### config.mk
export PLATFORM = ihp-sg13g2
export DESIGN_NAME = frame_write_ctrl_flat
export DESIGN_NICKNAME = d
export VERILOG_FILES = /design/src/rtl/frame_write_ctrl_pkg.sv /design/src/rtl/frame_write_ctrl_if.sv /design/src/rtl/frame_write_ctrl_rgb565_to_332_packer.sv /design/src/rtl/frame_write_ctrl.sv /design/src/flat_wrapper.sv
export SDC_FILE = /design/constraint.sdc
export NUM_CORES = 1
export LEC_CHECK = 0
export ABC_AREA = 1
export BUFFER_PORTS_ARGS = -buffer_cell sg13g2_buf_4
export CAP_MARGIN = 0
export CORE_MARGIN = 18
export CORE_UTILIZATION = 35
export DETAILED_ROUTE_END_ITERATION = 12
export GPL_ROUTABILITY_DRIVEN = 0
export REMOVE_ABC_BUFFERS = 1
export SLEW_MARGIN = 20
export SYNTH_ARGS = -nofsm -noshare
export SYNTH_HDL_FRONTEND = slang
export SYNTH_HIERARCHICAL = 1
export SYNTH_SLANG_ARGS = --single-unit
### constraint.sdc
create_clock -name clk -period 1.75 [get_ports clk]
set_input_delay 0.0875 -clock clk [delete_from_list [all_inputs] [get_ports clk]]
set_output_delay 0.0875 -clock clk [all_outputs]
set_load 0.03 [all_outputs]
### src/rtl/frame_write_ctrl_pkg.sv
// Shared frame-buffer geometry, capture state encoding and RGB565->RGB332 field positions.
// The frame buffer and VGA reader use the same constants.
package frame_write_ctrl_pkg;
  localparam int WIDTH  = 176;
  localparam int HEIGHT = 144;
  localparam int ADDR_W = 15;
  localparam int X_W    = $clog2(WIDTH + 1);
  localparam int Y_W    = $clog2(HEIGHT + 1);

  localparam logic [X_W-1:0]    X_MAX     = X_W'(WIDTH);
  localparam logic [Y_W-1:0]    Y_MAX     = Y_W'(HEIGHT);
  localparam logic [ADDR_W-1:0] LINE_STEP = ADDR_W'(WIDTH);

  // First byte carries R[4:2] in [7:5] and G[5:3] in [2:0]; second byte carries B[4:3] in [4:3].
  localparam int R_MSB = 7;
  localparam int R_LSB = 5;
  localparam int G_MSB = 2;
  localparam int G_LSB = 0;
  localparam int B_MSB = 4;
  localparam int B_LSB = 3;

  typedef enum logic [1:0] {
    IDLE    = 2'd0,
    WAIT_VS = 2'd1,
    CAPTURE = 2'd2
  } state_e;

  typedef struct packed {
    logic [2:0] r;
    logic [2:0] g;
    logic [1:0] b;
  } rgb332_t;
endpackage

### src/rtl/frame_write_ctrl_if.sv
// Camera byte stream in, frame-buffer write port and capture status out.
// No backpressure: the frame buffer must accept every w_en strobe.
interface frame_write_ctrl_if;
  import frame_write_ctrl_pkg::*;

  logic              start;
  logic              cont;
  logic              vsync;
  logic              href;
  logic [7:0]        cam_data;
  logic [ADDR_W-1:0] w_addr;
  logic [7:0]        w_data;
  logic              w_en;
  logic              busy;
  logic              frame_done;
  logic [7:0]        frame_cnt;
  logic              clip_err;

  modport slave (
    input  start, cont, vsync, href, cam_data,
    output w_addr, w_data, w_en, busy, frame_done, frame_cnt, clip_err
  );

  modport master (
    output start, cont, vsync, href, cam_data,
    input  w_addr, w_data, w_en, busy, frame_done, frame_cnt, clip_err
  );
endinterface

### src/rtl/frame_write_ctrl_rgb565_to_332_packer.sv
// Pairs camera bytes into RGB332 pixels; pix_vld is combinational on the second byte.
// No backpressure; clr drops a dangling first byte.
module rgb565_to_332_packer
  import frame_write_ctrl_pkg::*;
(
  input  logic       clk,
  input  logic       rst_n,
  input  logic       en,
  input  logic       clr,
  input  logic [7:0] cam_data,
  output logic       pix_vld,
  output rgb332_t    pix_dat
);
  logic       phase_q, phase_d;
  logic [2:0] r_q, r_d;
  logic [2:0] g_q, g_d;

  always_comb begin
    phase_d = phase_q;
    r_d     = r_q;
    g_d     = g_q;
    if (clr) begin
      phase_d = 1'b0;
    end else if (en) begin
      phase_d = ~phase_q;
      if (!phase_q) begin
        r_d = cam_data[R_MSB:R_LSB];
        g_d = cam_data[G_MSB:G_LSB];
      end
    end
  end

  assign pix_vld = en && phase_q && !clr;
  assign pix_dat = '{r: r_q, g: g_q, b: cam_data[B_MSB:B_LSB]};

  always_ff @(posedge clk or negedge rst_n) begin
    if (!rst_n) begin
      phase_q <= 1'b0;
      r_q     <= '0;
      g_q     <= '0;
    end else begin
      phase_q <= phase_d;
      r_q     <= r_d;
      g_q     <= g_d;
    end
  end
endmodule

### src/rtl/frame_write_ctrl.sv
// Camera capture sequencer driving the 176x144 RGB332 frame-buffer write port.
// Write lands one clk after the second byte of a pair; no backpressure.
module frame_write_ctrl
  import frame_write_ctrl_pkg::*;
(
  input  logic               clk,
  input  logic               rst_n,
  frame_write_ctrl_if.slave  bus
);
  state_e            state_q, state_d;
  logic              vsync_d_q, href_d_q;
  logic [X_W-1:0]    x_q, x_d;
  logic [Y_W-1:0]    y_q, y_d;
  logic [ADDR_W-1:0] line_base_q, line_base_d;
  logic [ADDR_W-1:0] w_addr_q, w_addr_d;
  rgb332_t           w_data_q, w_data_d;
  logic              w_en_q, w_en_d;
  logic              busy_q, busy_d;
  logic              done_q, done_d;
  logic              clip_q, clip_d;
  logic [7:0]        cnt_q, cnt_d;

  logic    in_cap, vs_rise, vs_fall, href_fall, cap_entry;
  logic    pix_vld;
  rgb332_t pix_dat;

  assign in_cap    = (state_q == CAPTURE);
  assign vs_rise   = !vsync_d_q && bus.vsync;
  assign vs_fall   = vsync_d_q && !bus.vsync;
  assign href_fall = in_cap && href_d_q && !bus.href;
  assign cap_entry = (state_q == WAIT_VS) && vs_fall;

  rgb565_to_332_packer u_packer (
    .clk      (clk),
    .rst_n    (rst_n),
    .en       (in_cap && bus.href),
    .clr      (cap_entry || href_fall),
    .cam_data (bus.cam_data),
    .pix_vld  (pix_vld),
    .pix_dat  (pix_dat)
  );

  always_comb begin
    state_d     = state_q;
    x_d         = x_q;
    y_d         = y_q;
    line_base_d = line_base_q;
    w_addr_d    = w_addr_q;
    w_data_d    = w_data_q;
    w_en_d      = 1'b0;
    done_d      = 1'b0;
    clip_d      = clip_q;
    cnt_d       = cnt_q;

    case (state_q)
      IDLE: if (bus.start) state_d = WAIT_VS;
      WAIT_VS: begin
        if (vs_fall) begin
          state_d     = CAPTURE;
          x_d         = '0;
          y_d         = '0;
          line_base_d = '0;
          clip_d      = 1'b0;
        end
      end
      CAPTURE: begin
        if (vs_rise) begin
          done_d  = 1'b1;
          cnt_d   = cnt_q + 8'd1;
          state_d = bus.cont ? WAIT_VS : IDLE;
        end
      end
      default: state_d = IDLE;
    endcase

    // x and y saturate at the frame size, so line_base never passes WIDTH*HEIGHT.
    if (pix_vld) begin
      if (x_q < X_MAX && y_q < Y_MAX) begin
        w_en_d   = 1'b1;
        w_data_d = pix_dat;
        w_addr_d = line_base_q + ADDR_W'(x_q);
      end else begin
        clip_d = 1'b1;
      end
      if (x_q < X_MAX) x_d = x_q + X_W'(1);
    end

    if (href_fall) begin
      if (x_q != '0 && y_q < Y_MAX) begin
        y_d         = y_q + Y_W'(1);
        line_base_d = line_base_q + LINE_STEP;
      end
      x_d = '0;
    end

    busy_d = (state_d != IDLE);
  end

  always_ff @(posedge clk or negedge rst_n) begin
    if (!rst_n) begin
      state_q     <= IDLE;
      vsync_d_q   <= 1'b0;
      href_d_q    <= 1'b0;
      x_q         <= '0;
      y_q         <= '0;
      line_base_q <= '0;
      w_addr_q    <= '0;
      w_data_q    <= '0;
      w_en_q      <= 1'b0;
      busy_q      <= 1'b0;
      done_q      <= 1'b0;
      clip_q      <= 1'b0;
      cnt_q       <= '0;
    end else begin
      state_q     <= state_d;
      vsync_d_q   <= bus.vsync;
      href_d_q    <= bus.href;
      x_q         <= x_d;
      y_q         <= y_d;
      line_base_q <= line_base_d;
      w_addr_q    <= w_addr_d;
      w_data_q    <= w_data_d;
      w_en_q      <= w_en_d;
      busy_q      <= busy_d;
      done_q      <= done_d;
      clip_q      <= clip_d;
      cnt_q       <= cnt_d;
    end
  end

  assign bus.w_addr     = w_addr_q;
  assign bus.w_data     = w_data_q;
  assign bus.w_en       = w_en_q;
  assign bus.busy       = busy_q;
  assign bus.frame_done = done_q;
  assign bus.frame_cnt  = cnt_q;
  assign bus.clip_err   = clip_q;
endmodule

### src/flat_wrapper.sv
// flat-port wrapper written by rule: the top's interface ports become plain ports
module frame_write_ctrl_flat import frame_write_ctrl_pkg::*;
  (clk, rst_n, bus_start, bus_cont, bus_vsync, bus_href, bus_cam_data, bus_w_addr, bus_w_data, bus_w_en, bus_busy, bus_frame_done, bus_frame_cnt, bus_clip_err);
  frame_write_ctrl_if bus_i ();
  input  logic clk;
  input  logic rst_n;
  input wire logic [$bits(bus_i.start)-1:0] bus_start;
  input wire logic [$bits(bus_i.cont)-1:0] bus_cont;
  input wire logic [$bits(bus_i.vsync)-1:0] bus_vsync;
  input wire logic [$bits(bus_i.href)-1:0] bus_href;
  input wire logic [$bits(bus_i.cam_data)-1:0] bus_cam_data;
  output wire logic [$bits(bus_i.w_addr)-1:0] bus_w_addr;
  output wire logic [$bits(bus_i.w_data)-1:0] bus_w_data;
  output wire logic [$bits(bus_i.w_en)-1:0] bus_w_en;
  output wire logic [$bits(bus_i.busy)-1:0] bus_busy;
  output wire logic [$bits(bus_i.frame_done)-1:0] bus_frame_done;
  output wire logic [$bits(bus_i.frame_cnt)-1:0] bus_frame_cnt;
  output wire logic [$bits(bus_i.clip_err)-1:0] bus_clip_err;
  assign bus_i.start = bus_start;
  assign bus_i.cont = bus_cont;
  assign bus_i.vsync = bus_vsync;
  assign bus_i.href = bus_href;
  assign bus_i.cam_data = bus_cam_data;
  assign bus_w_addr = bus_i.w_addr;
  assign bus_w_data = bus_i.w_data;
  assign bus_w_en = bus_i.w_en;
  assign bus_busy = bus_i.busy;
  assign bus_frame_done = bus_i.frame_done;
  assign bus_frame_cnt = bus_i.frame_cnt;
  assign bus_clip_err = bus_i.clip_err;
  frame_write_ctrl u_core (.clk(clk), .rst_n(rst_n), .bus(bus_i));
endmodule
==> summary.txt, run 1 <==
Status
  • Status: finished, violations left
  • Failing checks: max-fanout violations

Floorplan
  • CORE AREA: 17,910 µm²
  • Initial Util: 0.3617
  • DIE WIDTH: 172.0 µm
  • Die area: 29,600 µm²
  • Die height: 172.0 µm
  • Ports: 49
  • Rows: 35
  • Tapcells inserted: 0

Timing
  • Pins over their fanout limit: 1
  • Worst-Margin Slew: 0.2546 ns
  • Max-slew violations: 0
  • Final Hold Viols: 0
  • Final min period: 1.581 ns
  • Relative slew margins: 0.8985
  • Period utilisation layout: 0.9033
  • Achievable frequency: 632.6 MHz
  • Clock skew: 0.003455 ns
  • # setup viols final: 0

GRT
  • GR Overflow Total: 0
  • Initial antenna violation count: 0
  • First-pass GRT wire length: 17.90 mm
  • Largest net degree at the start of global routing: 17
  • Vias in the first global route: 2,950
  • GRT Total Usage: 0.05399

Synthesis
  • Mapped Area: 6477 µm²
  • Main area contributors after synthesis: dfrbpq_1, nand2_1, inv_1
  • Synth area leader: dfrbpq_1
  • Top-area cell type share of the netlist area: 0.5824
  • Mapped Cells: 392
  • Syn avg cell area: 16.52 µm²
  • Most frequent cell after synthesis: nand2_1
  • Yosys reg bits: 77
  • Post-synthesis sequential area ratio: 0.5824
  • Top FF cell, synth: dfrbpq_1
  • Yosys warnings: 5
  • Most common library cells after synthesis: nand2_1, dfrbpq_1, inv_1
  • Netlist cell types: 26

Finish
  • Area growth, synth to finish: 22.49%
  • FF/Latch Area: 3772 µm²
  • Final #Nets: 503
  • Share of layout cells above drive strength 1: 0.2041
  • N_diodes: 0
  • Layout fillers: 1,088
  • Util after Layout: 0.4431
  • Final instance area: 7934 µm²
  • Footprint of the multi-input gates: 2395 µm²

Worst setup path
  • CP startpoint kind: flip-flop
  • Reg2Reg Depth: 17
  • CP max FO: 4
  • Worst Setup End Kind: flip-flop
  • Critical path data required time: 1.96 ns
  • Crit path kind: reg2reg
  • Reg2reg start: u_core/state_q[0]$_DFF_PN0_
  • Worst setup startpoint: u_core/state_q[0]$_DFF_PN0_
  • CP Data Arrival Time: 1.79 ns

Clock tree
  • Htree depth: 4
  • Cts bufs inserted: 17
  • Clk Latency, worst-skew pair: 0.34 ns
  • Root buffer cell: buf_4
  • CTS tree: done
  • Clock slew at reported path FFs: 0.03 ns
  • Clock sink count: 77
  • Clock buffer depth: 2

Routing
  • Vias: 2,724
  • Antenna-violating nets left: 0
  • Detailed Route Iter0 Violations: 98
  • Vias per cell: 5.559
  • TritonRoute pass-1 iters: 4
  • Final wirelength: 10.97 mm
  • DR WL/cell: 22.38 µm
  • # DRC: 0

Worst hold path
  • Worst hold path class: in2reg
  • Worst hold stages: 5
  • Min-Delay Startpoint: bus_start

Job
  • Max Cap Viol: 0

Power and ir drop
  • PwrDens: 592.2 nW/µm²
  • Worst IR drop on VDD: 3.714 mV
  • Cell leakage power: 667.5 nW

Placed design
  • Number of port buffers: 48
  • Dpl cell area: 7299 µm²
  • DPL Wire Length: 8.371 mm
==> layout make-up <==
| class | count | share of cell area |
|---|---|---|
| clock inverter | 3 | 0.002058 |
| clock buffer | 17 | 0.04939 |
| inverter | 50 | 0.03544 |
| timing repair buffer | 85 | 0.1358 |
| sequential | 77 | 0.4754 |
| multi-input combinational | 258 | 0.3019 |
==> worst max-delay path, stage by stage (launching register included) <==
cell	delay (ns)
dfrbpq_1	0.20
and3_1	0.11
nand2_1	0.06
nand2_2	0.06
nand2b_1	0.11
nor2b_2	0.07
nand2_1	0.06
inv_1	0.07
nand2_1	0.06
inv_1	0.06
nand2_1	0.08
nor2b_2	0.09
nand2_2	0.07
nor2_2	0.09
nand2_2	0.07
inv_2	0.05
nand2_2	0.05
a21oi_1	0.07
==> state kept, by name (all words and copies together) (netlist names), 3 cells and up <==
signal	cells
u_core/bus.frame_cnt	8
u_core/bus.w_addr	15
u_core/bus.w_data	8
u_core/line_base_q	15
u_core/u_packer/g_q	3
u_core/u_packer/r_q	3
u_core/x_q	8
u_core/y_q	8
==> cells by family after synthesis <==
family	Yosys count	share of synthesized area
and+or+nand+nor	181	0.2300
muxes	8	0.02241
DFF	77	0.5824
AOI/OAI and AO/OA	51	0.07366
xor gates and xnor gates	18	0.04034
buffers and inverters	57	0.05126
==> cells in the final DEF (no fill, tap or decap) <==
| cell | count |
|---|---|
| nand2_1 | 82 |
| dfrbpq_1 | 77 |
| buf_4 | 49 |
| inv_1 | 48 |
| nor2_1 | 26 |
| a21oi_1 | 26 |
| buf_1 | 23 |
| o21ai_1 | 21 |
| nand3_1 | 17 |
| buf_8 | 16 |
| nand2_2 | 15 |
| dlygate4sd3_1 | 12 |
| xnor2_1 | 12 |
| nor3_1 | 11 |
| nor2_2 | 9 |
| nor2b_1 | 8 |
| mux2_1 | 8 |
| xor2_1 | 6 |
| inv_2 | 5 |
| nand2b_1 | 4 |
| nor2b_2 | 3 |
| nand4_1 | 3 |
| a21o_1 | 2 |
| buf_2 | 2 |
| and3_1 | 1 |
| nor4_1 | 1 |
| a21oi_2 | 1 |
| a22oi_1 | 1 |
| and2_1 | 1 |
==> where the power goes <==
part           internal (mW)  switching [mW]
registers               2.76           0.104
logic                  0.310           0.380
clock network          0.694           0.451
total                   3.76           0.935
==> timing repair <==
item / CTS / global route
gates resized for setup: 0 / 7
setup buffers: 0 / 1
endpoints found under the setup margin: 0 / 3
hold buffers: 12 / 0
hold endpoints to repair: 15 / 0
==> path summary, 6_finish.rpt <==
check	slack (ns)	endpoint
max	0.17	u_core/x_q[7]$_DFF_PN0_
min	0.06	u_core/state_q[0]$_DFF_PN0_
max reg2reg	0.17	u_core/x_q[7]$_DFF_PN0_
min reg2reg	0.28	u_core/bus.frame_cnt[7]$_DFFE_PN0P_
max in group asynchronous	0.88	u_core/x_q[2]$_DFF_PN0_
min in group asynchronous	0.33	u_core/bus.w_addr[8]$_DFFE_PN0P_
==> layer usage <==
layer   routed length [µm]  up-vias  global-route usage
Metal1                   -     1504                   -
Metal2                5575     1201              0.1228
Metal3                5270       19             0.09495
Metal4                 120        0           0.0009254
Metal5                   0        -                   0
==> through the flow <==
stage               std cells   TNS, ns  total power [mW]  setup slack (ns)  hold slack [ns]
floorplan                 385   -0.7023             3.234           -0.1136           0.1197
global placement          457         0             3.554            0.1846           0.1827
detailed placement        457         0             3.572           0.02931           0.1828
CTS                       489         0             4.742           0.01423          0.04719
global route              490  -0.01323             4.894         -0.006804          0.03992
finish                    490         0             4.698            0.1693          0.06321
Power figures use the tool's default switching activity.
==> run 2, diff against run 1 <==
SYNTH_HIERARCHICAL = not set   (was 1)
==> run 2 against run 1 <==
Compared with the run above:
- the run still ends with max-fanout violations unresolved
- sequential power grew 6%
- synthesized area about the same
- first-iteration DRC count up 40%
- hold slack improved by 0.0082 ns
- clock power hardly changed
- via count up 1.4%
- cell count increased by 0.20%
- die area hardly changed
- synthesized cell count fell by 0.26%
- maximum frequency increased by 8.9%
- utilization is 0.081 points lower
- combinational power grew 33%
==> summary.txt, run 2 <==
Status
  • Status: finished, violations left
  • Failing checks: max-fanout violations

Worst setup path
  • Reg2reg start: u_core.state_q[1]$_DFF_PN0_
  • Critical path data required time: 1.93 ns
  • CP max FO: 4
  • Crit path kind: reg2reg
  • Worst Setup End Kind: flip-flop
  • Most used cell along the critical path: nor2_2
  • CP Data Arrival Time: 1.63 ns
  • CP startpoint kind: flip-flop
  • Critical path's largest stage delay: 0.20 ns
  • Crit-path cells: inv_2 > nor2_2 > inv_2 > nor2_2 > inv_1 > nor2_2 > inv_2 > nor2_2 > inv_2 > nor2_2 > nand2_2 > nor2_2 > inv_2 > nor2_2 > inv_1 > a221oi_1
  • Worst path top cell family by delay: simple AND/OR/NAND/NOR gates
  • CP max-delay cell: dfrbpq_1
  • Worst setup startpoint: u_core.state_q[1]$_DFF_PN0_
  • CP bufs+invs: 7

Clock tree
  • Clock buffer depth: 2
  • Clk Latency, worst-skew pair: 0.33 ns
  • Cts bufs inserted: 17
  • Clock slew at reported path FFs: 0.03 ns
  • Htree depth: 4
  • Root buffer cell: buf_4
  • CTS tree: done
  • Post-CTS Setup Inserts: 0
  • Clock sink count: 77

Finish
  • Share of layout cells above drive strength 1: 0.1914
  • Area growth, synth to finish: 22.30%
  • Commonest non-fill, non-tap cell in the layout: dfrbpq_1
  • N_diodes: 0
  • Util after Layout: 0.4422
  • Final #Nets: 504
  • Most frequent cells in the layout: dfrbpq_1, nand2_1, inv_1

Power and ir drop
  • Sw Share: 0.2132
  • Psw: 1.084 mW
  • Clock share of power: 0.224
  • PwrDens: 642.1 nW/µm²
  • Comb power frac: 0.181
  • Total power: 5.085 mW
  • Sequential Power Share: 0.595
  • Internal power: 4.000 mW
  • Worst IR drop on VDD: 4.820 mV
  • Cell leakage power: 666.3 nW

GRT
  • First-pass GRT wire length: 16.91 mm
  • GRT Total Usage: 0.05020
  • Vias in the first global route: 2,880
  • GR Overflow Total: 0
  • Largest net degree at the start of global routing: 17
  • Initial antenna violation count: 0

Job
  • Max Cap Viol: 0

Worst hold path
  • Min-Delay Startpoint: bus_start
  • Worst hold path class: in2reg

Timing
  • Final Hold Viols: 0
  • Pins over their fanout limit: 1
  • Final min period: 1.452 ns
  • Max-slew violations: 0
  • Relative slew margins: 0.8633
  • Achievable frequency: 688.7 MHz
  • Worst-Margin Slew: 0.3427 ns
  • Setup_tns: 0 ns
  • RSZ-0062 raised after global routing: false
  • Setup ws final: 0.2979 ns
  • Period utilisation layout: 0.8298
  • # setup viols final: 0
  • Clock skew: 0.006104 ns

Synthesis
  • Mapped Area: 6476 µm²
  • Simple-gate area share of the yosys netlist: 0.2194
  • Compound-Gate Fraction of Synth Area: 0.08152
  • Top FF cell, synth: dfrbpq_1
  • Netlist cell types: 27
  • Post-synthesis sequential area ratio: 0.5825
  • Main area contributors after synthesis: dfrbpq_1, nand2_1, nor2_1
  • Synth area leader: dfrbpq_1
  • Area share of xor/xnor cells in the synthesized design: 0.03811
  • Mux contribution to synthesized area: 0.02242
  • Most frequent cell after synthesis: dfrbpq_1
  • Most common library cells after synthesis: dfrbpq_1, nand2_1, inv_1
  • Combinational family with the most area after synthesis: simple AND/OR/NAND/NOR gates
  • Top-area cell type share of the netlist area: 0.5825
  • Syn avg cell area: 16.56 µm²
  • Mapped Cells: 391
  • Yosys reg bits: 77
  • Yosys warnings: 1

Floorplan
  • Ports: 49
  • CORE AREA: 17,910 µm²
  • Tapcells inserted: 0
  • Rows: 35
  • Initial Util: 0.3616
  • Die area: 29,590 µm²
  • Die height: 172.0 µm
  • DIE WIDTH: 172.0 µm

Routing
  • Detailed Route Iter0 Violations: 137
  • Vias per cell: 5.623
  • Antenna-violating nets left: 0
  • Metal4 routed WL: 125 µm
  • # DRC: 0
  • DR WL/cell: 21.01 µm
  • Routed wl Metal3: 4.992 mm
  • Wl on Metal2: 5.200 mm
  • TritonRoute pass-1 iters: 4
  • Vias: 2,761
  • Final wirelength: 10.32 mm

Placed design
  • DPL Wire Length: 8.028 mm
  • Number of port buffers: 48
  • Pre-CTS WS: 0.3199 ns
-- run 2: cell count changes in the layout (fill, tap and decap cells not counted), sizes merged, moves of 2 or more --
| cell | change |
|---|---|
| nor2b | -2 |
| nand2b | +3 |
| nand3 | +4 |
| nor2 | +19 |
| nand2 | -30 |
| inv | +7 |
| nand4 | -2 |
-- run 2: worst register-to-register path: cells and delay by family, from the launching register on --
| kind | cells | stage delay, ns |
|---|---|---|
| AOI/OAI and AO/OA | 1 | 0.14 |
| buffers and inverters | 7 | 0.33 |
| DFF | 1 | 0.20 |
| and+or+nand+nor | 8 | 0.61 |
-- run 2: final timing paths --
path / endpoint / slack, ns / cells past startpoint
max: u_core.x_q[6]$_DFF_PN0_ / 0.30 / 16
min: u_core.state_q[0]$_DFF_PN0_ / 0.07 / 5
max reg2reg: u_core.x_q[6]$_DFF_PN0_ / 0.30 / 16
min reg2reg: u_core.bus.frame_cnt[7]$_DFFE_PN0P_ / 0.29 / 1
max in group asynchronous: u_core.line_base_q[11]$_DFF_PN0_ / 0.86 / 4
min in group asynchronous: u_core.bus.w_addr[0]$_DFFE_PN0P_ / 0.34 / 2
-- run 2: what timing repair did --
action / 4_1_cts / 5_1_grt
hold buffers: 12 / 0
hold endpoints to repair: 15 / 0
resized for setup: 0 / 0
-- run 2: cell families after synthesis --
group	count (synthesis)
and+or+nand+nor	172
muxes	8
AOI/OAI and AO/OA	56
buffers and inverters	61
xor gates and xnor gates	17
DFF	77
-- run 2: per-layer routing --
metal,track usage,part of all wire
Metal3,0.08620,0.48
Metal5,0,0
Metal2,0.1177,0.50
Metal4,0,0.012
-- run 2: metrics by stage --
| stage | std cells | instance area (µm²) | hold WS, ns |
|---|---|---|---|
| after floorplan | 387 | 6445 | 0.1197 |
| after global placement | 459 | 7316 | 0.1830 |
| after detailed placement | 459 | 7316 | 0.1838 |
| after CTS | 491 | 7920 | 0.05553 |
| after global routing | 491 | 7920 | 0.06836 |
| final | 491 | 7920 | 0.07141 |
-- run 2: cell type report --
cell class                 instances  area [µm²]
clock buffer                      17       391.9
timing repair buffer              84        1067
sequential                        77        3772
clock inverter                     3       16.33
inverter                          57       332.0
multi-input combinational        253        2341
fill                            1092        9988
-- run 2: power by group through the flow --
stage	registers, mW	clock network (mW)	logic, mW
4_1_cts	3.03	1.17	0.943
3_3_place_gp	3.05	0	0.914
5_1_grt	3.07	1.25	1.01
6_report	3.03	1.14	0.918
3_5_place_dp	3.06	0	0.920
2_1_floorplan	3.23	0	0.309
==> run 3, diff against run 2 <==
clock period = 1.45 ns   (was 1.75 ns; I/O delays follow)
==> run 3 against run 2 <==
Compared with the run above:
- the run still ends with max-fanout violations unresolved
- design area rose by 3.3%
- clock power rose by 21%
- maximum frequency up 3.5%
- global-route usage up 0.091 points
- sequential share of layout area shrank 1.4 points
- cell count increased by 5.5%
- setup slack worse by 0.25 ns
- register-to-register slack lost 0.25 ns
- critical endpoint unchanged
- largest power group unchanged
- highest routed layer unchanged
==> summary.txt, run 3 (same netlist as run 2, synthesis figures left out) <==
Power and ir drop
  • Comb power frac: 0.187
  • Worst IR drop on VDD: 6.863 mV
  • Cell leakage power: 659.0 nW
  • Sequential Power Share: 0.591
  • PwrDens: 757.2 nW/µm²
  • Internal power: 4.855 mW
  • Sw Share: 0.2161
  • Clock share of power: 0.222
  • Psw: 1.338 mW
  • Total power: 6.194 mW

Timing
  • Clock skew: 0.003160 ns
  • Worst-Margin Slew: 0.3247 ns
  • Final Hold Viols: 0
  • Min Hold Slack: 0.06871 ns
  • Setup ws final: 0.04763 ns
  • Relative slew margins: 0.8705
  • Final min period: 1.402 ns
  • RSZ-0062 raised after global routing: true
  • Setup_tns: 0 ns
  • Achievable frequency: 713.1 MHz
  • Pins over their fanout limit: 1
  • Max-slew violations: 0
  • # setup viols final: 0
  • Period utilisation layout: 0.9671

Clock tree
  • Clock sink count: 77
  • Clock slew at reported path FFs: 0.03 ns
  • Clock buffer depth: 2
  • Clk Latency, worst-skew pair: 0.33 ns
  • CTS tree: done
  • Root buffer cell: buf_4
  • Htree depth: 4
  • Cts bufs inserted: 17

GRT
  • Metal2 usage: 0.1237
  • GR Overflow Total: 0
  • Initial antenna violation count: 0
  • Largest net degree at the start of global routing: 17
  • Global routing usage on Metal4: 0
  • Vias in the first global route: 2,961
  • First-pass GRT wire length: 17.37 mm
  • GRT Total Usage: 0.05111
  • Gr busiest metal: Metal2
  • Metal3 Use GR: 0.08476

Routing
  • Vias: 2,870
  • Vias per cell: 5.541
  • # DRC: 0
  • Detailed Route Iter0 Violations: 121
  • Final wirelength: 10.65 mm
  • DR WL/cell: 20.56 µm
  • Antenna-violating nets left: 0
  • TritonRoute pass-1 iters: 4

Placed design
  • Dpl cell area: 7370 µm²
  • Placed insts: 463
  • Number of port buffers: 48
  • DPL Wire Length: 8.141 mm
  • Pre-CTS WS: 0.04124 ns

Worst hold path
  • Worst hold path class: in2reg

Worst setup path
  • CP max FO: 4
  • CP startpoint kind: flip-flop
  • Critical path's largest stage delay: 0.20 ns
  • Most used cell along the critical path: nor2_2
  • Worst Setup End Kind: flip-flop
  • Critical path data required time: 1.64 ns
  • Crit path kind: reg2reg
  • Crit-path cells: inv_4 > nor2_2 > inv_2 > nor2_2 > inv_2 > nor2_2 > inv_2 > nor2_2 > inv_2 > nor2_2 > nand2_2 > nor2_2 > inv_2 > nor2_2 > inv_1 > a221oi_1
  • CP Data Arrival Time: 1.59 ns
  • CP bufs+invs: 7
  • Worst path top cell family by delay: simple AND/OR/NAND/NOR gates
  • CP max-delay cell: dfrbpq_2

Finish
  • Share of layout cells above drive strength 1: 0.2143
  • Layout fillers: 1,059
  • Footprint of the multi-input gates: 2366 µm²
  • Most frequent cells in the layout: dfrbpq_1, nand2_1, inv_1, buf_4, buf_1
  • Util after Layout: 0.4567
  • Final #Nets: 531
  • FF/Latch Area: 3778 µm²
  • Final instance area: 8179 µm²
  • Commonest non-fill, non-tap cell in the layout: dfrbpq_1
  • N_diodes: 0
  • Area growth, synth to finish: 26.31%
  • Post-Layout Cell Count: 518

Floorplan
  • Initial Util: 0.3616
  • Die height: 172.0 µm
  • Ports: 49
  • CORE AREA: 17,910 µm²
  • Die area: 29,590 µm²
  • Rows: 35
  • Tapcells inserted: 0
  • DIE WIDTH: 172.0 µm

Job
  • Max Cap Viol: 0

Status
  • Status: finished, violations left
  • Failing checks: max-fanout violations
run 3: cell types whose count changed in the layout (fill, tap and decap cells not counted), moves of 3 or more:
cell,previous run,this run
buf_1,24,44
nand2_1,60,55
dfrbpq_2,0,3
nand2_2,7,12
buf_2,0,6
dfrbpq_1,77,74
run 3: worst register-to-register path, stage delays in order, from the launching register on:
cell      delay (ns)
dfrbpq_2        0.20
inv_4           0.03
nor2_2          0.09
inv_2           0.05
nor2_2          0.09
inv_2           0.04
nor2_2          0.07
inv_2           0.04
nor2_2          0.07
inv_2           0.05
nor2_2          0.07
nand2_2         0.07
nor2_2          0.10
inv_2           0.05
nor2_2          0.07
inv_1           0.04
a221oi_1        0.13
run 3: area by class of cell:
type / count / area share
sequential: 77 / 0.4618
clock inverter: 3 / 0.001996
inverter: 57 / 0.04126
timing repair buffer: 111 / 0.1577
clock buffer: 17 / 0.04791
multi-input combinational: 253 / 0.2893
run 3: per-layer routing:
metal / vias up / share of wire / routed length, µm
Metal5: - / 0 / 0
Metal4: 0 / 0.0079 / 84
Metal3: 24 / 0.46 / 4867
Metal2: 1289 / 0.53 / 5696
Metal1: 1557 / - / -
run 3: final timing paths:
kind                                                      from                                  end  slack [ns]  cells past startpoint
setup / recovery                   u_core.state_q[1]$_DFF_PN0_              u_core.x_q[6]$_DFF_PN0_        0.05                     16
hold / removal                                       bus_start          u_core.state_q[0]$_DFF_PN0_        0.07                      5
setup reg to reg                   u_core.state_q[1]$_DFF_PN0_              u_core.x_q[6]$_DFF_PN0_        0.05                     16
hold reg to reg            u_core.bus.frame_cnt[7]$_DFFE_PN0P_  u_core.bus.frame_cnt[7]$_DFFE_PN0P_        0.29                      1
max in group asynchronous                                rst_n   u_core.u_packer.r_q[1]$_DFFE_PN0P_        0.64                      4
min in group asynchronous                                rst_n              u_core.x_q[1]$_DFF_PN0_        0.32                      2
run 3: timing repair:
action | CTS | global route
setup endpoints to repair | 0 | 17
hold endpoints to repair | 13 | 0
hold buffers | 12 | 0
setup buffers | 0 | 23
resized for setup | 0 | 12
run 3: power groups by stage:
stage	Clock (mW)	Sequential (mW)	Combinational (mW)
floorplan	0	3.90	0.373
global placement	0	3.67	1.11
detailed placement	0	3.69	1.13
CTS	1.41	3.66	1.15
global route	1.49	3.71	1.27
finish	1.38	3.66	1.16
